This design was run with modified .lib files in place of the original ASAP7 PDK's. Gate delays, capacitances and power were changed (see the excerpt below), so these are not the results of the original ASAP7. The PDK's .lef, .gds and wire RC files are unchanged.

### src/rtl/decode_stage.sv
// rtl/decode_stage.sv - RV32I decode stage: 32x32 register file, OP/OP-IMM/LUI decode, valid/ready output register.
// Optional macro REGFILE_BYPASS_EN forwards a same-cycle writeback into the operand read.
module decode_stage (
    input  logic        clk,
    input  logic        rst_n,
    input  logic        in_valid,
    output logic        in_ready,
    input  logic [31:0] in_instr,
    input  logic        wb_we,
    input  logic [4:0]  wb_rd,
    input  logic [31:0] wb_data,
    output logic        out_valid,
    input  logic        out_ready,
    output logic [3:0]  out_alu_op,
    output logic [31:0] out_in1,
    output logic [31:0] out_in2,
    output logic [4:0]  out_rd,
    output logic        out_rd_we,
    output logic        out_illegal
);

    localparam logic [6:0] OPC_OP     = 7'b0110011;
    localparam logic [6:0] OPC_OP_IMM = 7'b0010011;
    localparam logic [6:0] OPC_LUI    = 7'b0110111;

    logic [31:0] rf [0:31];

    logic [6:0]  opcode;
    logic [4:0]  rd;
    logic [2:0]  funct3;
    logic [4:0]  rs1;
    logic [4:0]  rs2;
    logic [6:0]  funct7;
    logic [31:0] rs1_val;
    logic [31:0] rs2_val;
    logic        accept;

    logic [3:0]  d_alu_op;
    logic [31:0] d_in1;
    logic [31:0] d_in2;
    logic        d_rd_we;
    logic        d_illegal;

    assign opcode = in_instr[6:0];
    assign rd     = in_instr[11:7];
    assign funct3 = in_instr[14:12];
    assign rs1    = in_instr[19:15];
    assign rs2    = in_instr[24:20];
    assign funct7 = in_instr[31:25];

    assign in_ready = !out_valid || out_ready;
    assign accept   = in_valid && in_ready;

    always_comb begin
        rs1_val = (rs1 == 5'd0) ? 32'd0 : rf[rs1];
        rs2_val = (rs2 == 5'd0) ? 32'd0 : rf[rs2];
`ifdef REGFILE_BYPASS_EN
        if (wb_we && (wb_rd != 5'd0) && (wb_rd == rs1)) rs1_val = wb_data;
        if (wb_we && (wb_rd != 5'd0) && (wb_rd == rs2)) rs2_val = wb_data;
`endif
    end

    always_comb begin
        d_alu_op  = 4'b0000;
        d_in1     = 32'd0;
        d_in2     = 32'd0;
        d_rd_we   = 1'b0;
        d_illegal = 1'b1;
        case (opcode)
            OPC_OP: begin
                if ((funct7 == 7'b0000000) ||
                    ((funct7 == 7'b0100000) && ((funct3 == 3'b000) || (funct3 == 3'b101)))) begin
                    d_illegal = 1'b0;
                    d_alu_op  = {funct7[5], funct3};
                    d_in1     = rs1_val;
                    d_in2     = rs2_val;
                    d_rd_we   = 1'b1;
                end
            end
            OPC_OP_IMM: begin
                // Shifts pass only the shamt field so the funct7 bits never reach the ALU.
                if (funct3 == 3'b001) begin
                    if (funct7 == 7'b0000000) begin
                        d_illegal = 1'b0;
                        d_alu_op  = 4'b0001;
                        d_in1     = rs1_val;
                        d_in2     = {27'd0, in_instr[24:20]};
                        d_rd_we   = 1'b1;
                    end
                end else if (funct3 == 3'b101) begin
                    if ((funct7 == 7'b0000000) || (funct7 == 7'b0100000)) begin
                        d_illegal = 1'b0;
                        d_alu_op  = {in_instr[30], 3'b101};
                        d_in1     = rs1_val;
                        d_in2     = {27'd0, in_instr[24:20]};
                        d_rd_we   = 1'b1;
                    end
                end else begin
                    d_illegal = 1'b0;
                    d_alu_op  = {1'b0, funct3};
                    d_in1     = rs1_val;
                    d_in2     = {{20{in_instr[31]}}, in_instr[31:20]};
                    d_rd_we   = 1'b1;
                end
            end
            OPC_LUI: begin
                d_illegal = 1'b0;
                d_in2     = {in_instr[31:12], 12'h000};
                d_rd_we   = 1'b1;
            end
            default: begin
                d_illegal = 1'b1;
            end
        endcase
        if (rd == 5'd0) d_rd_we = 1'b0;
    end

    always_ff @(posedge clk or negedge rst_n) begin
        if (!rst_n) begin
            for (int i = 0; i < 32; i++) rf[i] <= 32'd0;
        end else if (wb_we && (wb_rd != 5'd0)) begin
            rf[wb_rd] <= wb_data;
        end
    end

    always_ff @(posedge clk or negedge rst_n) begin
        if (!rst_n) begin
            out_valid   <= 1'b0;
            out_alu_op  <= 4'd0;
            out_in1     <= 32'd0;
            out_in2     <= 32'd0;
            out_rd      <= 5'd0;
            out_rd_we   <= 1'b0;
            out_illegal <= 1'b0;
        end else if (accept) begin
            out_valid   <= 1'b1;
            out_alu_op  <= d_alu_op;
            out_in1     <= d_in1;
            out_in2     <= d_in2;
            out_rd      <= rd;
            out_rd_we   <= d_rd_we;
            out_illegal <= d_illegal;
        end else if (out_ready) begin
            out_valid   <= 1'b0;
        end
    end

endmodule

### config.mk
export PLATFORM = asap7
export DESIGN_NAME = decode_stage
export DESIGN_NICKNAME = d
export VERILOG_FILES = /design/src/rtl/decode_stage.sv
export SDC_FILE = /design/constraint.sdc
export NUM_CORES = 2
export LEC_CHECK = 0
export ABC_AREA = 0
export BC_NLDM_LIB_FILES = /design/modified/asap7sc7p5t_AO_RVT_FF_nldm_211120.lib /design/modified/asap7sc7p5t_INVBUF_RVT_FF_nldm_220122.lib /design/modified/asap7sc7p5t_OA_RVT_FF_nldm_211120.lib /design/modified/asap7sc7p5t_SIMPLE_RVT_FF_nldm_211120.lib /design/modified/asap7sc7p5t_SEQ_RVT_FF_nldm_220123.lib
export BUFFER_PORTS_ARGS = -buffer_cell BUFx2_ASAP7_75t_R
export CORE_MARGIN = 0.5
export CORE_UTILIZATION = 60
export CORNER = BC
export DETAILED_ROUTE_END_ITERATION = 10
export PLACE_DENSITY = 0.89
export SLEW_MARGIN = 10
export SYNTH_ARGS = -nofsm -noshare
export SYNTH_HDL_FRONTEND = slang
export SYNTH_SLANG_ARGS = --single-unit
### constraint.sdc
# times in ps, capacitances in fF
create_clock -name clk -period 310 [get_ports clk]
set_input_delay 62 -clock clk [delete_from_list [all_inputs] [get_ports clk]]
set_output_delay 62 -clock clk [all_outputs]
set_load 5 [all_outputs]
### asap7_excerpts/config.mk
# Some lines of asap7/config.mk
# A value set with ?= is a default, which the design's own settings replace.
export DONT_USE_CELLS          = *x1p*_ASAP7* *xp*_ASAP7*
export DONT_USE_CELLS          += SDF* ICG*
export MIN_ROUTING_LAYER       ?= M2
export MIN_CLK_ROUTING_LAYER   ?= M4
export MAX_ROUTING_LAYER       ?= M7
### asap7_excerpts/tech.lef
# Some lines of asap7/lef/asap7_tech_1x_201209.lef
LAYER M2
  TYPE ROUTING ;
  DIRECTION HORIZONTAL ;
  WIDTH 0.018 ;
  PITCH 0.045 0.036 ;
END M2
LAYER M3
  TYPE ROUTING ;
  DIRECTION VERTICAL ;
  PITCH 0.036 ;
  WIDTH 0.018 ;
END M3
LAYER M4
  TYPE ROUTING ;
  DIRECTION HORIZONTAL ;
  PITCH 0.048 ;
  WIDTH 0.024 ;
END M4
LAYER M5
  TYPE ROUTING ;
  DIRECTION VERTICAL ;
  PITCH 0.048 ;
  WIDTH 0.024 ;
END M5
LAYER M6
  TYPE ROUTING ;
  DIRECTION HORIZONTAL ;
  PITCH 0.064 ;
  WIDTH 0.032 ;
END M6
LAYER M7
  TYPE ROUTING ;
  DIRECTION VERTICAL ;
  PITCH 0.064 ;
  WIDTH 0.032 ;
  TYPE ROUTING ;
  DIRECTION VERTICAL ;
END M7
# Some lines of asap7/lef/asap7sc7p5t_28_R_1x_220121a.lef
SITE asap7sc7p5t
  CLASS CORE ;
  SIZE 0.054 BY 0.270 ;
END asap7sc7p5t
### asap7_excerpts/setRC.tcl
# Some lines of asap7/setRC.tcl
# Resistance in kohm and capacitance in fF, per um of wire. Final timing uses extracted values instead.
set_layer_rc -layer M2 -resistance 4.62311E-02 -capacitance 1.84542E-01
set_layer_rc -layer M3 -resistance 3.63251E-02 -capacitance 1.53955E-01
set_layer_rc -layer M4 -resistance 2.03083E-02 -capacitance 1.89434E-01
set_layer_rc -layer M5 -resistance 1.93005E-02 -capacitance 1.71593E-01
set_layer_rc -layer M6 -resistance 1.18619E-02 -capacitance 1.76146E-01
set_layer_rc -layer M7 -resistance 1.25311E-02 -capacitance 1.47030E-01
set_wire_rc -signal -resistance 3.23151E-02 -capacitance 1.73323E-01
set_wire_rc -clock -resistance 5.13971E-02 -capacitance 1.44549E-01
### asap7_excerpts/modified/cells.lib
/* modified .lib (not the original values) */
/* An excerpt, not the whole library; the values are the modified ones that the flow read. It holds,
   for a selection of cell families, the type with the most total area after synthesis. It also
   covers part of the worst setup path after synthesis. Some of that path's arcs have their delay
   table, with only the index points near the path's slews and loads. Of an arc's conditions, only
   those that set its delay on the path are kept. Further tables are examples, with their first few
   index points only. Units and nominal conditions, the same in each file, are given once.
   Everything else is left out. */
/* /design/modified/asap7sc7p5t_AO_RVT_FF_nldm_211120.lib (modified) */
library (asap7sc7p5t_AO_RVT_FF_nldm_211120) {
  delay_model : table_lookup;
  capacitive_load_unit (1,ff);
  leakage_power_unit : "1pW";
  time_unit : "1ps";
  voltage_unit : "1V";
  input_threshold_pct_fall : 50;
  input_threshold_pct_rise : 50;
  nom_voltage : 0.77;
  output_threshold_pct_fall : 50;
  output_threshold_pct_rise : 50;
  slew_lower_threshold_pct_fall : 10;
  slew_lower_threshold_pct_rise : 10;
  slew_upper_threshold_pct_fall : 90;
  slew_upper_threshold_pct_rise : 90;
  lu_table_template (delay_template_7x7_x1) {
    variable_1 : input_net_transition;
    variable_2 : total_output_net_capacitance;
  }
  power_lut_template (power_template_7x7_x1) {
    variable_1 : input_transition_time;
    variable_2 : total_output_net_capacitance;
  }
  cell (AO21x1_ASAP7_75t_R) {
    area : 0.08748;
    leakage_power () {
      value : 72.1733;
    }
    pin (Y) {
      direction : output;
      function : "(A1 * A2) + (B)";
      max_capacitance : 46.08;
      internal_power () {
        related_pin : "B";
        when : "(!A1 * !A2)";
        rise_power (power_template_7x7_x1) {
          index_1 ("5, 10, 20");
          index_2 ("0.72, 1.44");
          values ( \
            "0.0921766, 0.096513", \
            "0.0877507, 0.091319", \
            "0.0851592, 0.0883937" \
          );
        }
      }
    }
    pin (A1) {
      direction : input;
      capacitance : 0.527007;
      rise_capacitance : 0.527007;
      fall_capacitance : 0.519857;
    }
    pin (A2) {
      direction : input;
      capacitance : 0.539047;
      rise_capacitance : 0.539047;
      fall_capacitance : 0.538901;
    }
    pin (B) {
      direction : input;
      capacitance : 0.539294;
      rise_capacitance : 0.532795;
      fall_capacitance : 0.539294;
    }
  }
  cell (AO22x2_ASAP7_75t_R) {
    area : 0.1458;
    pin (Y) {
      direction : output;
      function : "(A1 * A2) + (B1 * B2)";
      max_capacitance : 92.16;
      timing () {
        related_pin : "B2";
        timing_sense : positive_unate;
        timing_type : combinational;
        when : "(!A1 * A2 * B1)";
        cell_rise (delay_template_7x7_x1) {
          index_1 ("5, 10, 20");
          index_2 ("1.44, 2.88, 5.76");
          values ( \
            "17.9471, 20.9412, 26.0108", \
            "19.5676, 22.6321, 27.6656", \
            "22.6596, 25.6322, 30.6925" \
          );
        }
      }
    }
    pin (A1) {
      direction : input;
      capacitance : 0.486798;
      rise_capacitance : 0.486798;
      fall_capacitance : 0.486495;
    }
    pin (A2) {
      direction : input;
      capacitance : 0.529077;
      rise_capacitance : 0.522755;
      fall_capacitance : 0.529077;
    }
    pin (B1) {
      direction : input;
      capacitance : 0.517974;
      rise_capacitance : 0.517974;
      fall_capacitance : 0.511561;
    }
    pin (B2) {
      direction : input;
      capacitance : 0.551451;
      rise_capacitance : 0.551451;
      fall_capacitance : 0.55142;
    }
  }
}
/* /design/modified/asap7sc7p5t_INVBUF_RVT_FF_nldm_220122.lib (modified) */
library (asap7sc7p5t_INVBUF_RVT_FF_nldm_211120) {
  lu_table_template (delay_template_7x7_x1) {
    variable_1 : input_net_transition;
    variable_2 : total_output_net_capacitance;
  }
  cell (BUFx2_ASAP7_75t_R) {
    area : 0.0729;
    leakage_power () {
      value : 79.1505;
    }
    pin (Y) {
      direction : output;
      function : "A";
      max_capacitance : 92.16;
    }
    pin (A) {
      direction : input;
      capacitance : 0.438552;
      rise_capacitance : 0.438552;
      fall_capacitance : 0.438297;
    }
  }
  cell (BUFx4f_ASAP7_75t_R) {
    area : 0.11664;
    pin (Y) {
      direction : output;
      function : "A";
      max_capacitance : 184.32;
      timing () {
        related_pin : "A";
        timing_sense : positive_unate;
        timing_type : combinational;
        cell_fall (delay_template_7x7_x1) {
          index_1 ("10, 20, 40");
          index_2 ("5.76, 11.52");
          values ( \
            "21.7071, 26.605", \
            "25.6287, 30.5461", \
            "31.7517, 36.8161" \
          );
        }
      }
    }
    pin (A) {
      direction : input;
      capacitance : 0.828362;
      rise_capacitance : 0.828362;
      fall_capacitance : 0.827936;
    }
  }
  cell (BUFx6f_ASAP7_75t_R) {
    area : 0.1458;
    pin (Y) {
      direction : output;
      function : "A";
      max_capacitance : 184.32;
      timing () {
        related_pin : "A";
        timing_sense : positive_unate;
        timing_type : combinational;
        cell_fall (delay_template_7x7_x1) {
          index_1 ("5, 10, 20, 40");
          index_2 ("5.76, 11.52");
          values ( \
            "17.2809, 20.8438", \
            "19.4793, 23.0685", \
            "23.5101, 27.0335", \
            "29.367, 33.0538" \
          );
        }
      }
    }
    pin (A) {
      direction : input;
      capacitance : 1.0132;
      rise_capacitance : 1.0132;
      fall_capacitance : 1.01051;
    }
  }
  cell (INVx1_ASAP7_75t_R) {
    area : 0.04374;
    leakage_power () {
      value : 36.8563;
    }
    pin (Y) {
      direction : output;
      function : "!A";
      max_capacitance : 46.08;
      timing () {
        related_pin : "A";
        timing_sense : negative_unate;
        timing_type : combinational;
        cell_rise (delay_template_7x7_x1) {
          index_1 ("5, 10");
          index_2 ("0.72, 1.44, 2.88");
          values ( \
            "7.05284, 9.73459, 14.9859", \
            "9.05991, 12.0182, 17.2458" \
          );
        }
      }
    }
    pin (A) {
      direction : input;
      capacitance : 0.656367;
      rise_capacitance : 0.656331;
      fall_capacitance : 0.656367;
    }
  }
}
/* /design/modified/asap7sc7p5t_OA_RVT_FF_nldm_211120.lib (modified) */
library (asap7sc7p5t_OA_RVT_FF_nldm_211120) {
  lu_table_template (delay_template_7x7_x1) {
    variable_1 : input_net_transition;
    variable_2 : total_output_net_capacitance;
  }
  cell (OA211x2_ASAP7_75t_R) {
    area : 0.11664;
    leakage_power () {
      value : 90.0934;
    }
    pin (Y) {
      direction : output;
      function : "(A1 * B * C) + (A2 * B * C)";
      max_capacitance : 92.16;
      timing () {
        related_pin : "A2";
        timing_sense : positive_unate;
        timing_type : combinational;
        cell_fall (delay_template_7x7_x1) {
          index_1 ("5, 10");
          index_2 ("1.44, 2.88, 5.76");
          values ( \
            "23.8202, 26.8132, 31.6771", \
            "25.2065, 28.1877, 33.058" \
          );
        }
      }
    }
    pin (A1) {
      direction : input;
      capacitance : 0.546578;
      rise_capacitance : 0.542005;
      fall_capacitance : 0.546578;
    }
    pin (A2) {
      direction : input;
      capacitance : 0.576123;
      rise_capacitance : 0.575768;
      fall_capacitance : 0.576123;
    }
    pin (B) {
      direction : input;
      capacitance : 0.441387;
      rise_capacitance : 0.441387;
      fall_capacitance : 0.434594;
    }
    pin (C) {
      direction : input;
      capacitance : 0.451734;
      rise_capacitance : 0.451734;
      fall_capacitance : 0.443533;
    }
  }
}
/* /design/modified/asap7sc7p5t_SIMPLE_RVT_FF_nldm_211120.lib (modified) */
library (asap7sc7p5t_SIMPLE_RVT_FF_nldm_250407) {
  lu_table_template (delay_template_7x7) {
    variable_1 : input_net_transition;
    variable_2 : total_output_net_capacitance;
  }
  power_lut_template (power_template_7x7) {
    variable_1 : input_transition_time;
    variable_2 : total_output_net_capacitance;
  }
  cell (AND2x2_ASAP7_75t_R) {
    area : 0.08748;
    cell_leakage_power : 76.7672;
    leakage_power () {
      value : 76.7672;
    }
    pin (Y) {
      direction : output;
      function : "(A * B)";
      max_capacitance : 92.16;
      timing () {
        related_pin : "B";
        timing_sense : positive_unate;
        timing_type : combinational;
        cell_fall (delay_template_7x7) {
          index_1 ("5, 10, 20");
          index_2 ("1.44, 2.88");
          values ( \
            "10.7256, 12.4529", \
            "11.9901, 13.7175", \
            "14.4526, 16.1682" \
          );
        }
      }
    }
    pin (A) {
      direction : input;
      capacitance : 0.62208;
      rise_capacitance : 0.62208;
      fall_capacitance : 0.60966;
    }
    pin (B) {
      direction : input;
      capacitance : 0.634712;
      rise_capacitance : 0.633753;
      fall_capacitance : 0.634712;
    }
  }
  cell (NAND2x1_ASAP7_75t_R) {
    area : 0.08748;
    cell_leakage_power : 70.8321;
    leakage_power () {
      value : 70.8321;
    }
    pin (Y) {
      direction : output;
      function : "(!A) + (!B)";
      max_capacitance : 46.08;
      timing () {
        related_pin : "A";
        timing_sense : negative_unate;
        timing_type : combinational;
        cell_rise (delay_template_7x7) {
          index_1 ("5, 10");
          index_2 ("0.72, 1.44, 2.88");
          values ( \
            "8.76308, 11.0256, 15.4237", \
            "10.6152, 12.8913, 17.3193" \
          );
        }
      }
    }
    pin (A) {
      direction : input;
      capacitance : 1.23004;
      rise_capacitance : 1.23004;
      fall_capacitance : 1.19165;
    }
    pin (B) {
      direction : input;
      capacitance : 1.23183;
      rise_capacitance : 1.22999;
      fall_capacitance : 1.23183;
    }
  }
  cell (NOR2x1_ASAP7_75t_R) {
    area : 0.08748;
    cell_leakage_power : 37.157;
    leakage_power () {
      value : 37.157;
    }
    pin (Y) {
      direction : output;
      function : "(!A * !B)";
      max_capacitance : 46.08;
      timing () {
        related_pin : "A";
        timing_sense : negative_unate;
        timing_type : combinational;
        cell_rise (delay_template_7x7) {
          index_1 ("5, 10");
          index_2 ("0.72, 1.44");
          values ( \
            "7.48223, 9.5654", \
            "8.8262, 10.9759" \
          );
        }
      }
      internal_power () {
        related_pin : "B";
        rise_power (power_template_7x7) {
          index_1 ("5, 10, 20");
          index_2 ("0.72, 1.44, 2.88");
          values ( \
            "0.431255, 0.441221, 0.449237", \
            "0.420174, 0.428439, 0.439331", \
            "0.418216, 0.42241, 0.429356" \
          );
        }
      }
    }
    pin (A) {
      direction : input;
      capacitance : 0.882446;
      rise_capacitance : 0.852728;
      fall_capacitance : 0.882446;
    }
    pin (B) {
      direction : input;
      capacitance : 0.894394;
      rise_capacitance : 0.894394;
      fall_capacitance : 0.892806;
    }
  }
  cell (OR3x1_ASAP7_75t_R) {
    area : 0.08748;
    cell_leakage_power : 50.2366;
    leakage_power () {
      value : 50.2366;
    }
    pin (Y) {
      direction : output;
      function : "(A) + (B) + (C)";
      max_capacitance : 46.08;
    }
    pin (A) {
      direction : input;
      capacitance : 0.751749;
      rise_capacitance : 0.751749;
      fall_capacitance : 0.750337;
    }
    pin (B) {
      direction : input;
      capacitance : 0.705165;
      rise_capacitance : 0.691679;
      fall_capacitance : 0.705165;
    }
    pin (C) {
      direction : input;
      capacitance : 0.743208;
      rise_capacitance : 0.728137;
      fall_capacitance : 0.743208;
    }
  }
  cell (OR5x1_ASAP7_75t_R) {
    area : 0.11664;
    pin (Y) {
      direction : output;
      function : "(A) + (B) + (C) + (D) + (E)";
      max_capacitance : 46.08;
      timing () {
        related_pin : "B";
        timing_sense : positive_unate;
        timing_type : combinational;
        cell_fall (delay_template_7x7) {
          index_1 ("5, 10, 20");
          index_2 ("0.72, 1.44");
          values ( \
            "21.5428, 24.0227", \
            "22.2888, 24.7616", \
            "23.9036, 26.3785" \
          );
        }
      }
    }
    pin (A) {
      direction : input;
      capacitance : 0.652441;
      rise_capacitance : 0.652441;
      fall_capacitance : 0.650251;
    }
    pin (B) {
      direction : input;
      capacitance : 0.60085;
      rise_capacitance : 0.587747;
      fall_capacitance : 0.60085;
    }
    pin (C) {
      direction : input;
      capacitance : 0.598545;
      rise_capacitance : 0.584806;
      fall_capacitance : 0.598545;
    }
    pin (D) {
      direction : input;
      capacitance : 0.599012;
      rise_capacitance : 0.584206;
      fall_capacitance : 0.599012;
    }
    pin (E) {
      direction : input;
      capacitance : 0.645896;
      rise_capacitance : 0.630147;
      fall_capacitance : 0.645896;
    }
  }
  cell (TIEHIx1_ASAP7_75t_R) {
    area : 0.04374;
    cell_leakage_power : 1.21943;
    leakage_power () {
      value : 1.21943;
    }
    pin (H) {
      direction : output;
      function : "1";
    }
  }
  cell (XNOR2x2_ASAP7_75t_R) {
    area : 0.16038;
    cell_leakage_power : 118.861;
    leakage_power () {
      value : 118.861;
    }
    pin (Y) {
      direction : output;
      function : "(A * B) + (!A * !B)";
      max_capacitance : 92.16;
      timing () {
        related_pin : "A";
        timing_sense : non_unate;
        timing_type : combinational;
        cell_rise (delay_template_7x7) {
          index_1 ("5, 10, 20");
          index_2 ("1.44, 2.88");
          values ( \
            "18.2471, 20.2424", \
            "19.2638, 21.2639", \
            "21.0434, 23.0409" \
          );
        }
      }
    }
    pin (A) {
      direction : input;
      capacitance : 1.24458;
      rise_capacitance : 1.2372;
      fall_capacitance : 1.24458;
    }
    pin (B) {
      direction : input;
      capacitance : 1.16649;
      rise_capacitance : 1.16649;
      fall_capacitance : 1.05595;
    }
  }
}
/* /design/modified/asap7sc7p5t_SEQ_RVT_FF_nldm_220123.lib (modified) */
library (asap7sc7p5t_SEQ_RVT_FF_nldm_220123) {
  lu_table_template (delay_template_7x7) {
    variable_1 : input_net_transition;
    variable_2 : total_output_net_capacitance;
  }
  power_lut_template (passive_power_template_7x1) {
    variable_1 : input_transition_time;
  }
  cell (DFFASRHQNx1_ASAP7_75t_R) {
    area : 0.37908;
    leakage_power () {
      value : 190.671;
    }
    pin (QN) {
      direction : output;
      function : "IQN";
      max_capacitance : 46.08;
      timing () {
        related_pin : "CLK";
        timing_sense : non_unate;
        timing_type : rising_edge;
        cell_rise (delay_template_7x7) {
          index_1 ("5, 10, 20");
          index_2 ("0.72, 1.44, 2.88");
          values ( \
            "36.205, 39.6663, 45.3793", \
            "37.6898, 41.161, 46.8767", \
            "40.3435, 43.815, 49.5303" \
          );
        }
      }
    }
    pin (CLK) {
      direction : input;
      capacitance : 0.382396;
      rise_capacitance : 0.382396;
      fall_capacitance : 0.382248;
      internal_power () {
        when : "(!D * !RESETN * !SETN * !QN)";
        rise_power (passive_power_template_7x1) {
          index_1 ("5, 10, 20");
          values ( \
            "0.291015, 0.286804, 0.282726" \
          );
        }
      }
    }
    pin (D) {
      direction : input;
      capacitance : 0.473806;
      rise_capacitance : 0.473806;
      fall_capacitance : 0.471588;
    }
    pin (RESETN) {
      direction : input;
      capacitance : 0.610211;
      rise_capacitance : 0.610211;
      fall_capacitance : 0.60823;
    }
    pin (SETN) {
      direction : input;
      capacitance : 0.88499;
      rise_capacitance : 0.883204;
      fall_capacitance : 0.88499;
    }
    ff (IQN,IQNN) {
      clear : "!SETN";
      clocked_on : "CLK";
      next_state : "!D";
      preset : "!RESETN";
    }
  }
}
# results with the modified .lib
The excerpt's cells in the synthesized netlist --
Instances and area:
- DFFASRHQNx1 | number 1068, total area 404.857 sq um
- AO21x1 | number 1411, total area 123.434 sq um
- NOR2x1 | number 1051, total area 91.941 sq um
- OA211x2 | number 709, total area 82.698 sq um
- NAND2x1 | number 668, total area 58.437 sq um
- BUFx2 | number 599, total area 43.667 sq um
- AND2x2 | number 297, total area 25.982 sq um
- INVx1 | number 549, total area 24.013 sq um
- OR3x1 | number 122, total area 10.673 sq um
- BUFx6f | number 18, total area 2.624 sq um
- BUFx4f | number 17, total area 1.983 sq um
- AO22x2 | number 4, total area 0.583 sq um
- OR5x1 | number 4, total area 0.467 sq um
- XNOR2x2 | number 1, total area 0.160 sq um
- TIEHIx1 | number 1, total area 0.044 sq um
- other types (25) | number 667, total area 77.668 sq um
- all cells | number 7186, total area 949.231 sq um

Slew, load and delay along the worst setup path after synthesis --
No wires, ideal clock.
Launch: path type in2reg, input arrival 62.0 ps
Arcs:
- BUFx6f | arc A to Y, edges fall to fall, input slew 0.0 ps, load 6.66 fF, arc delay 15.6 ps, output arrival 77.6 ps
- BUFx4f | arc A to Y, edges fall to fall, input slew 11.7 ps, load 7.66 fF, arc delay 24.0 ps, output arrival 101.6 ps
- BUFx6f | arc A to Y, edges fall to fall, input slew 16.7 ps, load 9.71 fF, arc delay 24.6 ps, output arrival 126.3 ps
- BUFx2 | arc A to Y, edges fall to fall, input slew 15.4 ps, load 4.63 fF, arc delay 27.6 ps, output arrival 153.9 ps
- AND2x2 | arc B to Y, edges fall to fall, input slew 19.1 ps, load 0.54 fF, arc delay 13.2 ps, output arrival 167.0 ps
- AO21x1 | arc B to Y, edges fall to fall, input slew 4.3 ps, load 0.58 fF, arc delay 16.3 ps, output arrival 183.3 ps
- OA211x2 | arc A2 to Y, edges fall to fall, input slew 7.8 ps, load 0.60 fF, arc delay 22.9 ps, output arrival 206.2 ps
- OR5x1 | arc B to Y, edges fall to fall, input slew 9.8 ps, load 1.39 fF, arc delay 24.6 ps, output arrival 230.7 ps
- OAI21x1 | arc B to Y, edges fall to rise, input slew 11.7 ps, load 0.55 fF, arc delay 6.2 ps, output arrival 236.9 ps
- AO22x2 | arc B2 to Y, edges rise to rise, input slew 16.3 ps, load 0.47 fF, arc delay 19.5 ps, output arrival 256.4 ps
End of the path: arrival time 256.4 ps, required time 295.5 ps, slack 39.2 ps

# results with the modified .lib
==> results.md <==
- Outcome: finished clean
- Top Ports: 151
- Clock root buffer: BUFx8
- Reg area: around 400 um2
- Antenna Violating Nets Remaining: 0
- Placed cells: 8522
- H-Tree Depth: 2
- Grt ovf: 0
- Number of global-route vias before repair: 66.5k
- Area Overhead vs Synth: 9.87%
- Mapped cell area: 949 um2
- Layout Skew: 13.1 ps
- Synth warnings: 1
- Gates resized, CTS repair: 0
- Critical path peak fanout: 2
- Inserted Diodes: 0
- Inserted Clock Buffers: 61
- Critical path cell sequence: INVx1 -> BUFx2
- Worst path bufs/invs: 2
- Core area: 1580 um2
- Routed length on M2: 6.73 mm
- Post-DP HPWL: between 20 and 25 mm
- CP max stage delay: 40 ps
- Share of layout cells above drive strength 1: 23.5%
- Worst Hold Class: in -> reg
- Relative slew slack: 31.7%
- Worst slew pin tran: roughly 220 ps
- Worst VDD drop: 0.00591 V
- Drc violations: 0
- Clk pin slew, worst setup/hold paths: 19 ps
- Critical path type: reg -> out
- Final Util: 66.2%
- Tcrit/Tclk final: 95.1%
- Startpoint types: flip-flop
- RSZ-0062 raised after global routing: no
- Die X-Extent: 40.8 um
- Starting DRT DRC Count: 3026
- Avg Inst Size Synth: 0.132 um2
- Crit path capture type: output port
- FF+latch count, synth: 1068
- Clk sinks: 1068
- M3 WL: 13.9 mm
- Fin. max-slew vios: 0
- Clk buf depth: 3
- Most frequent cells in the layout: 1411 x AO21x1, 1068 x DFFASRHQNx1, 1068 x TIEHIx1, 1050 x NOR2x1, 709 x OA211x2
- Pwr dens: 14200 nW/um2
- Footprint of the multi-input gates: ~460 um2
- Vias/cell: 8.91
- # rows: about 150
- Cells after Synth: 7186
- Non-Filler Instances: 8684
- Die area: 1660 um2
- Die height: just over 40 um
- Async S/R FF share, synth: 100%
- IO buf count: 150
- Arrival @ worst endpoint: 233 ps
- CP delay by family, top: buffers and inverters
- Global-route wire length before repair: 42.0 mm
- Total track usage: 20.8%
- Critical Path RT: between 200 and 250 ps
- Most common cell after layout, fill and taps aside: AO21x1
- Via count: 77.3k
- Filler cell count: around 7.4k
- Endpoints failing setup: 0
- M4 wire len: 7.16 mm
- Clk Latency, worst-skew pair: 114 ps
- Count of final hold-check violations: 0
- Yosys cell types: 40
- Avg WL per Cell: 3.41 um
- P_leak: 485 nW
- Fmax: between 3 and 4 GHz
- CTS tree: built
- Pin count of the biggest net entering global routing: 85
- Final nets: 8340
- Main synth FF type: DFFASRHQNx1
- Drt total wl: 29.6 mm
- Tmin final: 295 ps
- Slowest cell on crit path: BUFx2
- Max Cap Violations: 0
- Initial Util: 60.3%
- DR pass1 iterations: 6
- Routability Congestion: 0.677
- Seq/Total Area, Yosys: 42.7%
==> Yosys cell counts, types with 23 or more instances <==
master,number,area [um2]
AND2x2,297,26.0
AND3x1,51,4.46
AO21x1,1411,123
AO221x1,73,10.6
AO32x1,35,4.08
AOI22x1,64,9.33
BUFx2,599,43.7
BUFx3,87,7.61
DFFASRHQNx1,1068,405
INVx1,549,24.0
NAND2x1,668,58.4
NOR2x1,1051,91.9
OA211x2,709,82.7
OA21x2,87,8.88
OAI21x1,23,2.68
OR2x2,23,2.01
OR3x1,122,10.7
OR4x1,95,9.70
==> per-layer routing <==
metal / vias up / share of wire [%] / track usage (%)
M3: 9987 / 47 / 41.5
M2: 40400 / 23 / 43.8
M6: 8 / 0.46 / 0.0378
M1: 25500 / - / -
M4: 1338 / 24 / 10.8
M5: 107 / 5.6 / 6.72
M7: - / 0.11 / 0.186
==> cell type report <==
cell class	instances	share of cell area, %
clock buffer	78	2.04
tie	1068	4.48
multi-input combinational	4836	44.4
tap	368	1.03
sequential	1068	38.8
timing repair buffer	676	6.59
clock inverter	35	0.303
inverter	555	2.35
==> state kept, by name, summed over array words and instances, names as in the netlist <==
register and cells:
out_valid 1, out_rd_we 1, out_in2 32, out_in1 32, out_illegal 1, out_rd 5, out_alu_op 4, rf 992
==> per-stage QoR <==
step / total power, mW / TNS (ps) / setup WS, ps / hold WS [ps] / cell area [um2]
2_1_floorplan: 10.4 / 0 / 39.2 / 36.2 / 996
3_3_place_gp: 11.1 / 0 / 2.52 / 41.4 / 1010
3_5_place_dp: 11.2 / -2.85 / -2.24 / 40.6 / 1010
4_1_cts: 14.6 / 0 / 10.5 / 0.326 / 1040
5_1_grt: 15.1 / 0 / 7.46 / 2.26 / 1040
6_report: 14.8 / 0 / 15.1 / 4.01 / 1040
==> worst paths after layout <==
path	from	to	cells after the start	slack, ps
setup / recovery	out_in2[14]$_DFFE_PN0P_	out_in2[14]	2	15
hold / removal	wb_data[27]	rf[507]$_DFFE_PN0P_	2	4
setup reg to reg	out_valid$_DFFE_PN0P_	out_in1[28]$_DFFE_PN0P_	5	68
hold reg to reg	out_in1[11]$_DFFE_PN0P_	out_in1[11]$_DFFE_PN0P_	2	52
max in group asynchronous	rst_n	rf[75]$_DFFE_PN0P_	5	198
min in group asynchronous	rst_n	rf[573]$_DFFE_PN0P_	4	16
==> repair_timing <==
| item | 4_1_cts | 5_1_grt |
|---|---|---|
| hold endpoints to repair | 186 | 0 |
| hold buffers | 49 | 0 |
| setup buffers | 0 | 0 |
==> power breakdown <==
part | total, mW | internal, mW | switching, mW
Combinational | 4.56 | 2.32 | 2.25
Sequential | 6.74 | 5.47 | 1.27
Clock | 3.48 | 1.85 | 1.63
Total | 14.8 | 9.63 | 5.15
==> kinds of logic after synthesis <==
group	count (synthesis)	share of synthesized area, %
AO/OA/AOI/OAI	2487	26.9
AND/OR/NAND/NOR	2348	21.9
buffers and inverters	1281	8.58
flip-flops	1068	42.7
XOR/XNOR	1	0.0169
other	1	0.00461
Power figures use the tool's default switching activity.
